==> src/rtl/vector_element_sequencer_if.sv <==
// rtl/vector_element_sequencer_if.sv - issue, element and vstart write-back signals of the element sequencer
interface vector_element_sequencer_if #(
  parameter int VLEN = 128
);
  localparam int LW = $clog2(VLEN);

  logic            start_valid;
  logic            start_ready;
  logic [4:0]      start_vd;
  logic [4:0]      start_vs1;
  logic [4:0]      start_vs2;
  logic            start_masked;
  logic [31:0]     vl;
  logic [31:0]     vstart;
  logic            vill;
  logic [2:0]      vsew;
  logic [2:0]      vlmul;
  logic [VLEN-1:0] mask_registers;
  logic            flush;
  logic            elem_valid;
  logic            elem_ready;
  logic [31:0]     elem_idx;
  logic [4:0]      elem_vd;
  logic [4:0]      elem_vs1;
  logic [4:0]      elem_vs2;
  logic [LW-1:0]   elem_bit_offset;
  logic            elem_active;
  logic            elem_last;
  logic            vstart_we;
  logic [31:0]     new_vstart;
  logic            busy;
  logic            done;
  logic            illegal;

  modport slave (
    input  start_valid, start_vd, start_vs1, start_vs2, start_masked,
    input  vl, vstart, vill, vsew, vlmul, mask_registers, flush, elem_ready,
    output start_ready, elem_valid, elem_idx, elem_vd, elem_vs1, elem_vs2,
    output elem_bit_offset, elem_active, elem_last, vstart_we, new_vstart,
    output busy, done, illegal
  );

  modport master (
    output start_valid, start_vd, start_vs1, start_vs2, start_masked,
    output vl, vstart, vill, vsew, vlmul, mask_registers, flush, elem_ready,
    input  start_ready, elem_valid, elem_idx, elem_vd, elem_vs1, elem_vs2,
    input  elem_bit_offset, elem_active, elem_last, vstart_we, new_vstart,
    input  busy, done, illegal
  );
endinterface

==> src/rtl/vector_element_sequencer.sv <==
// rtl/vector_element_sequencer.sv - issues one vector element descriptor per cycle with vstart write-back
module vector_element_sequencer #(
  parameter int VLEN = 128
) (
  input  logic                       SYS_clk,
  input  logic                       SYS_reset,
  vector_element_sequencer_if.slave  bus
);
  localparam int LW = $clog2(VLEN);

  typedef enum logic [1:0] {S_IDLE, S_RUN, S_DONE, S_ILL} state_t;

  state_t          r_state;
  logic [31:0]     r_idx;
  logic [31:0]     r_vl_eff;
  logic [2:0]      r_sew_sh;
  logic [4:0]      r_vd;
  logic [4:0]      r_vs1;
  logic [4:0]      r_vs2;
  logic            r_masked;
  logic [VLEN-1:0] r_mask;
  logic            r_empty;

  logic [2:0]  w_sew_sh;
  logic        w_sew_ok;
  logic        w_lmul_ok;
  logic [31:0] w_base;
  logic [31:0] w_vlmax;
  logic [4:0]  w_align;
  logic        w_misaligned;
  logic        w_illegal;
  logic [31:0] w_vl_eff;
  logic        w_empty;

  always_comb begin
    w_sew_sh  = 3'd3;
    w_sew_ok  = 1'b1;
    w_lmul_ok = 1'b1;
    w_align   = 5'd0;
    case (bus.vsew)
      3'b000:  w_sew_sh = 3'd3;
      3'b001:  w_sew_sh = 3'd4;
      3'b010:  w_sew_sh = 3'd5;
      default: w_sew_ok = 1'b0;
    endcase
    w_base = 32'(VLEN) >> w_sew_sh;
    case (bus.vlmul)
      3'b000, 3'b001, 3'b010, 3'b011: begin
        w_vlmax = w_base << bus.vlmul[1:0];
        w_align = (5'd1 << bus.vlmul[1:0]) - 5'd1;
      end
      3'b101:  w_vlmax = w_base >> 3;
      3'b110:  w_vlmax = w_base >> 2;
      3'b111:  w_vlmax = w_base >> 1;
      default: begin
        w_vlmax   = 32'd0;
        w_lmul_ok = 1'b0;
      end
    endcase
    // Register groups must start on an LMUL-aligned register number.
    w_misaligned = |((bus.start_vd | bus.start_vs1 | bus.start_vs2) & w_align);
    w_illegal    = bus.vill || !w_sew_ok || !w_lmul_ok || (w_vlmax == 32'd0) || w_misaligned;
    w_vl_eff     = (bus.vl < w_vlmax) ? bus.vl : w_vlmax;
    w_empty      = (bus.vstart >= w_vl_eff);
  end

  logic        w_run;
  logic        w_hs;
  logic        w_last;
  logic [39:0] w_scaled;
  logic [4:0]  w_group;

  // idx*SEW splits into the register-group offset (high bits) and bit offset (low bits).
  assign w_run    = (r_state == S_RUN);
  assign w_hs     = w_run && bus.elem_ready;
  assign w_last   = (r_idx == r_vl_eff - 32'd1);
  assign w_scaled = {8'd0, r_idx} << r_sew_sh;
  assign w_group  = 5'(w_scaled >> LW);

  always_ff @(posedge SYS_clk or negedge SYS_reset) begin
    if (!SYS_reset) begin
      r_state  <= S_IDLE;
      r_idx    <= '0;
      r_vl_eff <= '0;
      r_sew_sh <= '0;
      r_vd     <= '0;
      r_vs1    <= '0;
      r_vs2    <= '0;
      r_masked <= 1'b0;
      r_mask   <= '0;
      r_empty  <= 1'b0;
    end else if (bus.flush) begin
      r_state <= S_IDLE;
    end else begin
      case (r_state)
        S_IDLE: begin
          if (bus.start_valid) begin
            r_idx    <= bus.vstart;
            r_vl_eff <= w_vl_eff;
            r_sew_sh <= w_sew_sh;
            r_vd     <= bus.start_vd;
            r_vs1    <= bus.start_vs1;
            r_vs2    <= bus.start_vs2;
            r_masked <= bus.start_masked;
            r_mask   <= bus.mask_registers;
            r_empty  <= w_empty;
            if (w_illegal)    r_state <= S_ILL;
            else if (w_empty) r_state <= S_DONE;
            else              r_state <= S_RUN;
          end
        end
        S_RUN: begin
          if (bus.elem_ready) begin
            if (w_last) begin
              r_state <= S_DONE;
              r_empty <= 1'b0;
            end else begin
              r_idx <= r_idx + 32'd1;
            end
          end
        end
        default: r_state <= S_IDLE;
      endcase
    end
  end

  assign bus.start_ready     = (r_state == S_IDLE) && !bus.flush;
  assign bus.busy            = (r_state != S_IDLE);
  assign bus.done            = (r_state == S_DONE) && !bus.flush;
  assign bus.illegal         = (r_state == S_ILL) && !bus.flush;
  assign bus.elem_valid      = w_run;
  assign bus.elem_idx        = w_run ? r_idx : 32'd0;
  assign bus.elem_vd         = w_run ? r_vd + w_group : 5'd0;
  assign bus.elem_vs1        = w_run ? r_vs1 + w_group : 5'd0;
  assign bus.elem_vs2        = w_run ? r_vs2 + w_group : 5'd0;
  assign bus.elem_bit_offset = w_run ? w_scaled[LW-1:0] : '0;
  assign bus.elem_active     = w_run && (!r_masked || r_mask[r_idx[LW-1:0]]);
  assign bus.elem_last       = w_run && w_last;
  // The empty path still clears vstart so the architectural state is consistent.
  assign bus.vstart_we       = w_hs || ((r_state == S_DONE) && r_empty);
  assign bus.new_vstart      = (w_run && !w_last) ? r_idx + 32'd1 : 32'd0;
endmodule

==> src/flat_wrapper.sv <==
// flat-port wrapper written by rule: the top's interface ports become plain ports
module vector_element_sequencer_flat 
#(
  parameter int VLEN = 128
)
  (SYS_clk, SYS_reset, bus_start_valid, bus_start_vd, bus_start_vs1, bus_start_vs2, bus_start_masked, bus_vl, bus_vstart, bus_vill, bus_vsew, bus_vlmul, bus_mask_registers, bus_flush, bus_elem_ready, bus_start_ready, bus_elem_valid, bus_elem_idx, bus_elem_vd, bus_elem_vs1, bus_elem_vs2, bus_elem_bit_offset, bus_elem_active, bus_elem_last, bus_vstart_we, bus_new_vstart, bus_busy, bus_done, bus_illegal);
  vector_element_sequencer_if #(.VLEN(VLEN)) bus_i ();
  input  logic SYS_clk;
  input  logic SYS_reset;
  input wire logic [$bits(bus_i.start_valid)-1:0] bus_start_valid;
  input wire logic [$bits(bus_i.start_vd)-1:0] bus_start_vd;
  input wire logic [$bits(bus_i.start_vs1)-1:0] bus_start_vs1;
  input wire logic [$bits(bus_i.start_vs2)-1:0] bus_start_vs2;
  input wire logic [$bits(bus_i.start_masked)-1:0] bus_start_masked;
  input wire logic [$bits(bus_i.vl)-1:0] bus_vl;
  input wire logic [$bits(bus_i.vstart)-1:0] bus_vstart;
  input wire logic [$bits(bus_i.vill)-1:0] bus_vill;
  input wire logic [$bits(bus_i.vsew)-1:0] bus_vsew;
  input wire logic [$bits(bus_i.vlmul)-1:0] bus_vlmul;
  input wire logic [$bits(bus_i.mask_registers)-1:0] bus_mask_registers;
  input wire logic [$bits(bus_i.flush)-1:0] bus_flush;
  input wire logic [$bits(bus_i.elem_ready)-1:0] bus_elem_ready;
  output wire logic [$bits(bus_i.start_ready)-1:0] bus_start_ready;
  output wire logic [$bits(bus_i.elem_valid)-1:0] bus_elem_valid;
  output wire logic [$bits(bus_i.elem_idx)-1:0] bus_elem_idx;
  output wire logic [$bits(bus_i.elem_vd)-1:0] bus_elem_vd;
  output wire logic [$bits(bus_i.elem_vs1)-1:0] bus_elem_vs1;
  output wire logic [$bits(bus_i.elem_vs2)-1:0] bus_elem_vs2;
  output wire logic [$bits(bus_i.elem_bit_offset)-1:0] bus_elem_bit_offset;
  output wire logic [$bits(bus_i.elem_active)-1:0] bus_elem_active;
  output wire logic [$bits(bus_i.elem_last)-1:0] bus_elem_last;
  output wire logic [$bits(bus_i.vstart_we)-1:0] bus_vstart_we;
  output wire logic [$bits(bus_i.new_vstart)-1:0] bus_new_vstart;
  output wire logic [$bits(bus_i.busy)-1:0] bus_busy;
  output wire logic [$bits(bus_i.done)-1:0] bus_done;
  output wire logic [$bits(bus_i.illegal)-1:0] bus_illegal;
  assign bus_i.start_valid = bus_start_valid;
  assign bus_i.start_vd = bus_start_vd;
  assign bus_i.start_vs1 = bus_start_vs1;
  assign bus_i.start_vs2 = bus_start_vs2;
  assign bus_i.start_masked = bus_start_masked;
  assign bus_i.vl = bus_vl;
  assign bus_i.vstart = bus_vstart;
  assign bus_i.vill = bus_vill;
  assign bus_i.vsew = bus_vsew;
  assign bus_i.vlmul = bus_vlmul;
  assign bus_i.mask_registers = bus_mask_registers;
  assign bus_i.flush = bus_flush;
  assign bus_i.elem_ready = bus_elem_ready;
  assign bus_start_ready = bus_i.start_ready;
  assign bus_elem_valid = bus_i.elem_valid;
  assign bus_elem_idx = bus_i.elem_idx;
  assign bus_elem_vd = bus_i.elem_vd;
  assign bus_elem_vs1 = bus_i.elem_vs1;
  assign bus_elem_vs2 = bus_i.elem_vs2;
  assign bus_elem_bit_offset = bus_i.elem_bit_offset;
  assign bus_elem_active = bus_i.elem_active;
  assign bus_elem_last = bus_i.elem_last;
  assign bus_vstart_we = bus_i.vstart_we;
  assign bus_new_vstart = bus_i.new_vstart;
  assign bus_busy = bus_i.busy;
  assign bus_done = bus_i.done;
  assign bus_illegal = bus_i.illegal;
  vector_element_sequencer #(.VLEN(VLEN)) u_core (.SYS_clk(SYS_clk), .SYS_reset(SYS_reset), .bus(bus_i));
endmodule
==> config.mk <==
export PLATFORM = ihp-sg13g2
export DESIGN_NAME = vector_element_sequencer_flat
export DESIGN_NICKNAME = d
export VERILOG_FILES = /design/src/rtl/vector_element_sequencer_if.sv /design/src/rtl/vector_element_sequencer.sv /design/src/flat_wrapper.sv
export SDC_FILE = /design/constraint.sdc
export NUM_CORES = 1
export LEC_CHECK = 0
export BUFFER_PORTS_ARGS = -buffer_cell sg13g2_buf_2
export CORE_ASPECT_RATIO = 2
export CORE_MARGIN = 24
export CORE_UTILIZATION = 46
export DETAILED_ROUTE_END_ITERATION = 10
export GPL_ROUTABILITY_DRIVEN = 0
export GPL_TIMING_DRIVEN = 1
export PLACE_DENSITY_LB_ADDON = 0.2
export SLEW_MARGIN = 20
export SYNTH_ARGS = -nofsm -noshare
export SYNTH_HDL_FRONTEND = slang
export SYNTH_SLANG_ARGS = --single-unit
==> constraint.sdc <==
create_clock -name SYS_clk -period 2 [get_ports SYS_clk]
set_input_delay 0.2 -clock SYS_clk [delete_from_list [all_inputs] [get_ports SYS_clk]]
set_output_delay 0.2 -clock SYS_clk [all_outputs]
set_load 0.005 [all_outputs]
==> results of run 1 <==
flip-flops by register name, summed over array words and instances, names as in the netlist:
name,count
u_core.r_empty,1
u_core.r_mask,128
u_core.r_vd,5
u_core.r_sew_sh,3
u_core.r_vs1,5
u_core.r_masked,1
u_core.r_idx,32
u_core.r_vs2,5
u_core.r_vl_eff,8
u_core.r_state,2
worst reg2reg max path: stages, from the launching register on:
cell and delay (ns):
dfrbpq_2 0.18, or3_1 0.17, buf_2 0.10, nor2_1 0.08, nor2b_1 0.07, mux2_1 0.12, a22oi_1 0.08, or4_1 0.13
a21oi_2 0.06, buf_2 0.10, buf_8 0.08, o21ai_1 0.08, nor2b_2 0.23, buf_8 0.15, buf_8 0.09, o21ai_1 0.05
a22oi_1 0.09
final cells by class:
type,count,area (sq um)
clock inverter,2,10.9
fill,2268,16700
clock buffer,49,2220
multi-input combinational,810,10800
sequential,190,9320
timing repair buffer,631,5830
inverter,43,238
power by group through the flow:
stage / Combinational [mW] / Clock, mW / Sequential, mW
floorplan: 3.18 / 0 / 6.66
global placement: 4.39 / 0 / 6.86
detailed placement: 4.45 / 0 / 6.88
CTS: 4.90 / 4.98 / 6.86
global route: 5.36 / 5.13 / 6.94
finish: 4.97 / 4.94 / 6.86
logic make-up after synthesis:
logic type	after synthesis	share of synthesized area, %
mux	217	22.7
xor+xnor	61	4.20
compound gates	186	8.65
buf+inv	144	6.07
flops	190	44.1
simple gates	346	14.3
final timing paths:
path                                        start  cells after the start                  to
setup / recovery                  u_core.r_idx[0]                     13  bus_new_vstart[23]
hold / removal             bus_mask_registers[36]                      2   u_core.r_mask[36]
setup reg to reg               u_core.r_vl_eff[0]                     16    u_core.r_idx[25]
hold reg to reg                    u_core.r_empty                      2      u_core.r_empty
max in group asynchronous               SYS_reset                      4   u_core.r_mask[37]
min in group asynchronous               SYS_reset                      2    u_core.r_idx[29]
synthesized netlist by cell type, types with 3 or more instances:
| cell | number | area [sq um] |
|---|---|---|
| or3_1 | 4 | 50.8 |
| xor2_1 | 11 | 160 |
| buf_4 | 11 | 160 |
| a21oi_2 | 5 | 72.6 |
| nor3_1 | 21 | 191 |
| and3_1 | 4 | 50.8 |
| o21ai_1 | 96 | 871 |
| and4_1 | 3 | 43.5 |
| buf_2 | 20 | 181 |
| nor2_1 | 105 | 762 |
| nand2b_1 | 12 | 109 |
| buf_8 | 12 | 283 |
| a22oi_1 | 34 | 369 |
| mux2_1 | 175 | 3180 |
| nor2b_1 | 16 | 145 |
| a21o_1 | 9 | 114 |
| nand4_1 | 8 | 87.1 |
| inv_1 | 43 | 234 |
| dfrbpq_1 | 190 | 9310 |
| and2_1 | 21 | 191 |
| nand2_1 | 80 | 581 |
| nand2_2 | 3 | 32.7 |
| mux4_1 | 42 | 1600 |
| and2_2 | 6 | 65.3 |
| nor3_2 | 3 | 49.0 |
| nor4_1 | 19 | 207 |
| a21oi_1 | 39 | 354 |
| or2_1 | 11 | 99.8 |
| buf_1 | 58 | 421 |
| or4_1 | 4 | 58.1 |
| nand3b_1 | 6 | 76.2 |
| xnor2_1 | 50 | 726 |
| nand3_1 | 16 | 145 |
layer usage:
metal / GRT usage [%] / share of wire [%] / vias to the layer above
Metal5: 0 / 0.038 / -
Metal4: 1.18 / 6.6 / 6
Metal3: 15.4 / 41 / 375
Metal2: 27.4 / 52 / 4940
Metal1: - / - / 5401
timing repair:
action                     4_1_cts  5_1_grt
setup buffers                   44       47
resized for setup               80       67
pin swaps                       37       56
setup endpoints to repair       70       67
==> impl_metrics.env, run 1 <==
export IMPL_clkTransAtPathRegs_ns=0.02
export IMPL_track_usage_pct=10.7
export IMPL_taps=0
export IMPL_path_common_cell="and2_2"
export IMPL_tns_ns=-1.43
export IMPL_start_util_pct=46.7
export IMPL_port_buffers=313
export IMPL_p_sw_mw=4.07
export IMPL_seq_power_share_pct=40.9
export IMPL_fin_nets=1945
export IMPL_final_common_cell="buf_2"
export IMPL_grt_pass1_wl_microns=82100
export IMPL_dp_cells=1600
export IMPL_drt_metal2_wl_microns=30300
export IMPL_powerDensity_nw_per_um2=590
export IMPL_die_x_microns=199
export IMPL_sw_frac_of_total_pct=24.3
export IMPL_most_common_layout_cells="buf_2, buf_1, dfrbpq_1, mux2_1, o21ai_1"
export IMPL_worst_pin_slew_ns=0.329
export IMPL_numCtsBuffers=49
export IMPL_hp_class="in -> reg"
export IMPL_hold_ws_ns=0.0988
export IMPL_period_share_pct=107
export IMPL_hold_violations=0
export IMPL_max_cap_violations=0
export IMPL_critPathMaxStageDelay_ns=0.21
export IMPL_ys_seq_area_share_pct=44.1
export IMPL_synth_nets=1364
export IMPL_drt_first_pass_iters=4
export IMPL_setup_viol=20
export IMPL_postSynthCellCount=1144
export IMPL_setup_ws_ns=-0.144
export IMPL_pin_count=314
export IMPL_final_util_pct=62.9
export IMPL_antenna_found_initial=0
export IMPL_h_tree_depth=5
export IMPL_ys_warn_count=1
export IMPL_cts_root_buffer="buf_16"
export IMPL_p_clk_share_pct=29.5
export IMPL_drc=0
export IMPL_yosysUniqueCellTypes=37
export IMPL_insertion_delay_ns=0.29
export IMPL_critPathKind="reg -> out"
export IMPL_max_slew_margin_pct=86.9
export IMPL_power_mw=16.8
export IMPL_finalNonFillerCells=1725
export IMPL_startpoint_type="flop"
export IMPL_crit_arrival_ns=1.94
export IMPL_max_vdd_ir_drop_v=0.0106
export IMPL_drive_gt1_share_pct=30.5
export IMPL_wirelength_microns=57900
export IMPL_grt_pass1_vias=10800
export IMPL_max_freq_mhz=466
export IMPL_crit_path_top_delay_cell="dfrbpq_2"
export IMPL_fanout_violations=1
export IMPL_cts_tree="done"
export IMPL_combPwrFrac_pct=29.6
export IMPL_die_area_sq_um=69900
export IMPL_dpl_instance_area_sq_um=24900
export IMPL_synth_seq_cells=190
export IMPL_diodes=0
export IMPL_cts_hold_buffers=0
export IMPL_crit_path_end_kind="output pin"
export IMPL_violations="fanout limit, setup timing"
export IMPL_clockBufferDepth=3
export IMPL_drt_iter0_drc=639
export IMPL_skew_ns=0.00769
export IMPL_path_cells="and4_1, and2_2, and2_2, and2_2, nand2_2, buf_2, buf_8, nor3_2, and2_2, nand2_2, xor2_1, nor2_1, buf_2"
export IMPL_wl_per_cell_microns=33.6
export IMPL_rsz0062_at_grt="yes"
export IMPL_crit_family="simple AND/OR/NAND/NOR gates"
export IMPL_synth_flop_cell="dfrbpq_1"
export IMPL_required_ns=1.80
export IMPL_dp_hpwl_microns=47400
export IMPL_coreArea_sq_um=45200
export IMPL_r2r_setup_slack_ns=0.01
export IMPL_report_final_slew_viol_count=0
export IMPL_path_max_fanout=5
export IMPL_wl_metal3_microns=23800
export IMPL_wl_metal4_microns=3800
export IMPL_grt_max_degree=17
export IMPL_row_count=79
export IMPL_pre_cts_slack_ns=-0.126
export IMPL_vias=10700
export IMPL_ant_nets=0
export IMPL_postSynthAreaPerCell_sq_um=18.4
export IMPL_p_leak_nw=1290
export IMPL_overflow=0
export IMPL_critical_path_buf_inv_count=3
export IMPL_area_growth_pct=34.7
export IMPL_synth_area_sq_um=21100
export IMPL_fin_crit_ns=2.14
export IMPL_routed_via_density=6.22
export IMPL_finalInstanceArea_sq_um=28400
export IMPL_p_int_mw=12.7
export IMPL_clock_sinks=190
export IMPL_die_h_microns=351
export IMPL_status="finished with violations"
Power figures use the tool's default switching activity.
==> run 2: changes to the inputs <==
--- a/config.mk
+++ b/config.mk
@@ -8,7 +8,7 @@
 export BUFFER_PORTS_ARGS = -buffer_cell sg13g2_buf_2
 export CORE_ASPECT_RATIO = 2
 export CORE_MARGIN = 24
-export CORE_UTILIZATION = 46
+export CORE_UTILIZATION = 45
 export DETAILED_ROUTE_END_ITERATION = 10
 export GPL_ROUTABILITY_DRIVEN = 0
 export GPL_TIMING_DRIVEN = 1
==> run 2 against run 1 <==
Net effect: the run still ends with fanout limit, setup timing unresolved; global-route usage shrank 0.14 points; cell area grew 0.68%; flip-flop and latch count is the same; clock power is essentially flat; hold slack gained 0.0018 ns; first-iteration DRC count grew 20%; clock-buffer cell count is the same.
==> impl_metrics.env, run 2 (synthesis results as in run 1) <==
export IMPL_ant_nets=0
export IMPL_metal3_usage_pct=15.4
export IMPL_use_metal2_pct=27.0
export IMPL_report_final_slew_viol_count=0
export IMPL_top_usage_layer="Metal2"
export IMPL_start_util_pct=45.7
export IMPL_wl_per_cell_microns=33.5
export IMPL_overflow=0
export IMPL_taps=0
export IMPL_dp_hpwl_microns=47800
export IMPL_track_usage_pct=10.5
export IMPL_setup_ws_ns=-0.133
export IMPL_insertion_delay_ns=0.29
export IMPL_grt_max_degree=17
export IMPL_h_tree_depth=5
export IMPL_cts_tree="done"
export IMPL_p_leak_nw=1340
export IMPL_routed_via_density=6.13
export IMPL_area_growth_pct=35.6
export IMPL_largest_register="u_core.r_mask"
export IMPL_max_cap_violations=0
export IMPL_powerDensity_nw_per_um2=591
export IMPL_drt_iter0_drc=764
export IMPL_hold_violations=0
export IMPL_drt_first_pass_iters=5
export IMPL_fanout_violations=1
export IMPL_max_freq_mhz=469
export IMPL_drive_gt1_share_pct=30.5
export IMPL_critPathKind="reg -> out"
export IMPL_max_vdd_ir_drop_v=0.0104
export IMPL_period_share_pct=107
export IMPL_wirelength_microns=58300
export IMPL_reg_top3="u_core.r_mask: 128 flops, u_core.r_idx: 32 flops, u_core.r_vl_eff: 8 flops"
export IMPL_violations="fanout limit, setup timing"
export IMPL_clockBufferDepth=3
export IMPL_grt_pass1_wl_microns=83600
export IMPL_cts_root_buffer="buf_16"
export IMPL_crit_arrival_ns=1.93
export IMPL_required_ns=1.80
export IMPL_final_util_pct=62.0
export IMPL_skew_ns=0.00974
export IMPL_numCtsBuffers=49
export IMPL_use_metal4_pct=0.948
export IMPL_final_common_cell="buf_2"
export IMPL_grt_pass1_vias=11100
export IMPL_drc=0
export IMPL_diodes=0
export IMPL_pin_count=314
export IMPL_crit_path_end_kind="output pin"
export IMPL_fin_nets=1961
export IMPL_path_max_fanout=5
export IMPL_worst_pin_slew_ns=0.448
export IMPL_coreArea_sq_um=46200
export IMPL_max_slew_margin_pct=82.1
export IMPL_most_common_layout_cells="buf_2, buf_1, dfrbpq_1, mux2_1, o21ai_1"
export IMPL_hp_class="in -> reg"
export IMPL_vias=10700
export IMPL_die_area_sq_um=71200
export IMPL_fin_crit_ns=2.13
export IMPL_die_h_microns=354
export IMPL_antenna_found_initial=0
export IMPL_row_count=80
export IMPL_rsz0062_at_grt="yes"
export IMPL_die_x_microns=201
export IMPL_largest_register_ffs=128
export IMPL_clock_sinks=190
export IMPL_clkTransAtPathRegs_ns=0.02
export IMPL_setup_viol=22
export IMPL_startpoint_type="flop"
export IMPL_status="finished with violations"
export IMPL_pre_cts_slack_ns=-0.171
export IMPL_port_buffers=313
export IMPL_tns_ns=-1.91
[run 2: final timing paths]
| path | start | to | slack, ns | cells after the start |
|---|---|---|---|---|
| setup / recovery | u_core.r_idx[8] | bus_new_vstart[29] | -0.13 | 12 |
| hold / removal | bus_mask_registers[73] | u_core.r_mask[73] | 0.10 | 2 |
| setup reg to reg | u_core.r_idx[2] | u_core.r_idx[17] | 0.05 | 16 |
| hold reg to reg | u_core.r_empty | u_core.r_empty | 0.29 | 2 |
| max in group asynchronous | SYS_reset | u_core.r_mask[110] | 1.14 | 4 |
| min in group asynchronous | SYS_reset | u_core.r_idx[21] | 0.35 | 2 |
[run 2: power breakdown]
group,switching [mW],internal (mW),total [mW]
Combinational,2.26,2.85,5.12
Sequential,0.459,6.38,6.84
Clock,1.40,3.55,4.95
[run 2: routing by layer]
| metal | vias up | wire (microns) |
|---|---|---|
| Metal5 | - | 1 |
| Metal3 | 397 | 24000 |
| Metal4 | 2 | 3670 |
| Metal1 | 5423 | - |
| Metal2 | 4857 | 30600 |
[run 2: metrics by stage]
step           instance area [sq um]  power [mW]  instances  hold WS [ns]
5_1_grt                        28600        17.6       1741        0.0482
4_1_cts                        28000        16.8       1708        0.0575
3_3_place_gp                   24900        11.3       1608         0.277
3_5_place_dp                   24900        11.4       1608         0.286
6_report                       28600        16.9       1741         0.101
2_1_floorplan                  21100        9.84       1144         0.263
[run 2: final cells by class]
cell class / instances / area (sq um)
fillers: 2357 / 17600
multi-input cells: 810 / 10700
flip-flops and latches: 190 / 9320
clock inverters: 2 / 10.9
inverters: 43 / 234
repair buffers: 647 / 6080
clock buffers: 49 / 2220
[run 2: worst max-delay path, cell delays in order (launching register included)]
cell and delay [ns]:
dfrbpq_1 0.23, inv_1 0.12, nor3_2 0.13, buf_2 0.11, and4_1 0.17, nand2_2 0.16, nor3_2 0.16, and2_2 0.15
and2_2 0.11, and2_2 0.11, xnor2_1 0.09, nor2_1 0.04, buf_2 0.09
[run 2: repair_timing]
item	CTS	global route
hold buffers	0	0
gates resized for setup	79	61
pin swaps	32	31
gates cloned	0	0
endpoints found under the setup margin	41	72
setup buffers	51	45
==> run 3: changes to the inputs <==
--- a/config.mk
+++ b/config.mk
@@ -8,11 +8,12 @@
 export BUFFER_PORTS_ARGS = -buffer_cell sg13g2_buf_2
 export CORE_ASPECT_RATIO = 2
 export CORE_MARGIN = 24
-export CORE_UTILIZATION = 45
+export CORE_UTILIZATION = 49
 export DETAILED_ROUTE_END_ITERATION = 10
 export GPL_ROUTABILITY_DRIVEN = 0
 export GPL_TIMING_DRIVEN = 1
 export PLACE_DENSITY_LB_ADDON = 0.2
+export SETUP_SLACK_MARGIN = 0.15
 export SLEW_MARGIN = 20
 export SYNTH_ARGS = -nofsm -noshare
 export SYNTH_HDL_FRONTEND = slang
==> run 3 against run 2 <==
Net effect: the flow still finishes with violations (fanout limit, setup timing); sequential power hardly changed; via count up 2.9%; maximum frequency down 3.6%; cell area increased by 2.5%.
==> impl_metrics.env, run 3 (synthesis results as in run 1) <==
export IMPL_status="finished with violations"
export IMPL_violations="fanout limit, setup timing"
export IMPL_startpoint_type="flop"
export IMPL_die_area_sq_um=66500
export IMPL_area_growth_pct=39.0
export IMPL_insertion_delay_ns=0.30
export IMPL_cts_root_buffer="buf_16"
export IMPL_numCtsBuffers=49
export IMPL_reg_top3="u_core.r_mask: 128 flops, u_core.r_idx: 32 flops, u_core.r_vl_eff: 8 flops"
export IMPL_pre_cts_slack_ns=-0.111
export IMPL_max_cap_violations=0
export IMPL_path_max_fanout=4
export IMPL_hp_class="in -> reg"
export IMPL_drt_metal2_wl_microns=30400
export IMPL_final_common_cell="buf_2"
export IMPL_crit_path_start="u_core.r_idx[3]"
export IMPL_taps=0
export IMPL_sw_frac_of_total_pct=24.2
export IMPL_crit_arrival_ns=2.01
export IMPL_clockBufferDepth=3
export IMPL_diodes=0
export IMPL_combPwrFrac_pct=31.1
export IMPL_coreArea_sq_um=42100
export IMPL_track_usage_pct=11.1
export IMPL_p_int_mw=13.0
export IMPL_p_leak_nw=1070
export IMPL_min_delay_start="bus_start_vs1[4]"
export IMPL_report_final_slew_viol_count=0
export IMPL_port_buffers=313
export IMPL_max_vdd_ir_drop_v=0.00881
export IMPL_wirelength_microns=58400
export IMPL_fin_nets=1981
export IMPL_p_sw_mw=4.14
export IMPL_h_tree_depth=5
export IMPL_dp_hpwl_microns=46400
export IMPL_crit_path_end_kind="output pin"
export IMPL_tns_ns=-2.92
export IMPL_rsz0062_at_grt="yes"
export IMPL_grt_max_degree=17
export IMPL_hold_violations=0
export IMPL_row_count=76
export IMPL_required_ns=1.80
export IMPL_seq_power_share_pct=40.1
export IMPL_drt_first_pass_iters=5
export IMPL_powerDensity_nw_per_um2=583
export IMPL_die_x_microns=195
export IMPL_drive_gt1_share_pct=33.1
export IMPL_finalInstanceArea_sq_um=29300
export IMPL_cts_tree="done"
export IMPL_critPathKind="reg -> out"
export IMPL_vias=11000
export IMPL_worst_pin_slew_ns=0.404
export IMPL_wl_metal3_microns=23600
export IMPL_drt_iter0_drc=776
export IMPL_pin_count=314
export IMPL_largest_register_ffs=128
export IMPL_wl_per_cell_microns=33.2
export IMPL_ant_nets=0
export IMPL_dpl_instance_area_sq_um=24700
export IMPL_start_util_pct=50.1
export IMPL_fin_crit_ns=2.21
export IMPL_antenna_found_initial=0
export IMPL_die_h_microns=341
export IMPL_max_slew_margin_pct=83.9
export IMPL_routed_via_density=6.24
export IMPL_clkTransAtPathRegs_ns=0.02
export IMPL_most_common_layout_cells="buf_2, buf_1, dfrbpq_1, mux2_1, o21ai_1"
export IMPL_power_mw=17.1
export IMPL_p_clk_share_pct=28.8
export IMPL_setup_ws_ns=-0.213
export IMPL_clock_sinks=190
export IMPL_rr_startpoint="u_core.r_idx[3]"
export IMPL_period_share_pct=111
export IMPL_setup_viol=31
export IMPL_skew_ns=0.0134
export IMPL_grt_pass1_vias=10800
export IMPL_grt_pass1_wl_microns=82500
export IMPL_fanout_violations=1
export IMPL_overflow=0
export IMPL_drc=0
export IMPL_largest_register="u_core.r_mask"
export IMPL_max_freq_mhz=452
export IMPL_wl_metal4_microns=4480
## run 3: cell count changes in the layout (fill, tap and decap cells not counted), moves of 3 or more
cell / delta
a21oi_1: -5
a21oi_2: +5
buf_1: -5
buf_16: +6
buf_2: -5
buf_4: +18
buf_8: +6
dfrbpq_1: -3
dfrbpq_2: +3
inv_1: -3
nand2_1: -3
nand2_2: +3
nor2_1: -6
nor2_2: +6
## run 3: power groups by stage
stage / clock network (mW) / logic [mW] / registers (mW)
after floorplan: 0 / 3.18 / 6.66
after global placement: 0 / 4.34 / 6.85
after detailed placement: 0 / 4.38 / 6.88
after CTS: 4.95 / 4.98 / 6.87
after global routing: 5.11 / 5.71 / 6.95
final: 4.92 / 5.32 / 6.86
## run 3: cell type report
| cell class | instances | area [sq um] |
|---|---|---|
| fillers | 1905 | 12700 |
| multi-input cells | 810 | 10800 |
| inverters | 43 | 250 |
| clock buffers | 49 | 2220 |
| clock inverters | 2 | 10.9 |
| repair buffers | 667 | 6680 |
| flip-flops and latches | 190 | 9330 |
## run 3: metal layers
layer	part of all wire, %	GRT usage (%)	vias up
Metal1	-	-	5467
Metal3	40	15.8	497
Metal5	0	0	-
Metal4	7.7	1.20	0
Metal2	52	29.2	5022
## run 3: worst max-delay path: stages (launching register included)
cell and delay, ns:
dfrbpq_2 0.20, and4_1 0.18, and2_2 0.11, and2_2 0.11, and2_2 0.14, nand2_2 0.15, buf_2 0.13, buf_8 0.08
nor3_2 0.12, and2_2 0.17, nand2_2 0.07, xor2_1 0.11, nor2_1 0.07, buf_2 0.09
## run 3: metrics by stage
stage	hold slack (ns)	util (%)	instances
2_1_floorplan	0.263	-	1144
3_3_place_gp	0.273	58.8	1578
3_5_place_dp	0.284	58.8	1578
4_1_cts	0.0398	67.2	1714
5_1_grt	0.0437	69.7	1761
6_report	0.0964	69.7	1761
## run 3: worst paths after layout
kind | end | slack, ns | cells past startpoint
setup / recovery | bus_new_vstart[23] | -0.21 | 13
hold / removal | u_core.r_vs1[4] | 0.1 | 2
setup reg to reg | u_core.r_idx[23] | -0.14 | 18
hold reg to reg | u_core.r_empty | 0.29 | 2
max in group asynchronous | u_core.r_mask[91] | 1.12 | 4
min in group asynchronous | u_core.r_mask[37] | 0.17 | 1
## run 3: what timing repair did
item / CTS / global route
endpoints found under the hold margin: 0 / 0
hold buffers: 0 / 0
pin swaps: 53 / 72
setup buffers: 85 / 47
endpoints found under the setup margin: 79 / 79
gates resized for setup: 122 / 89
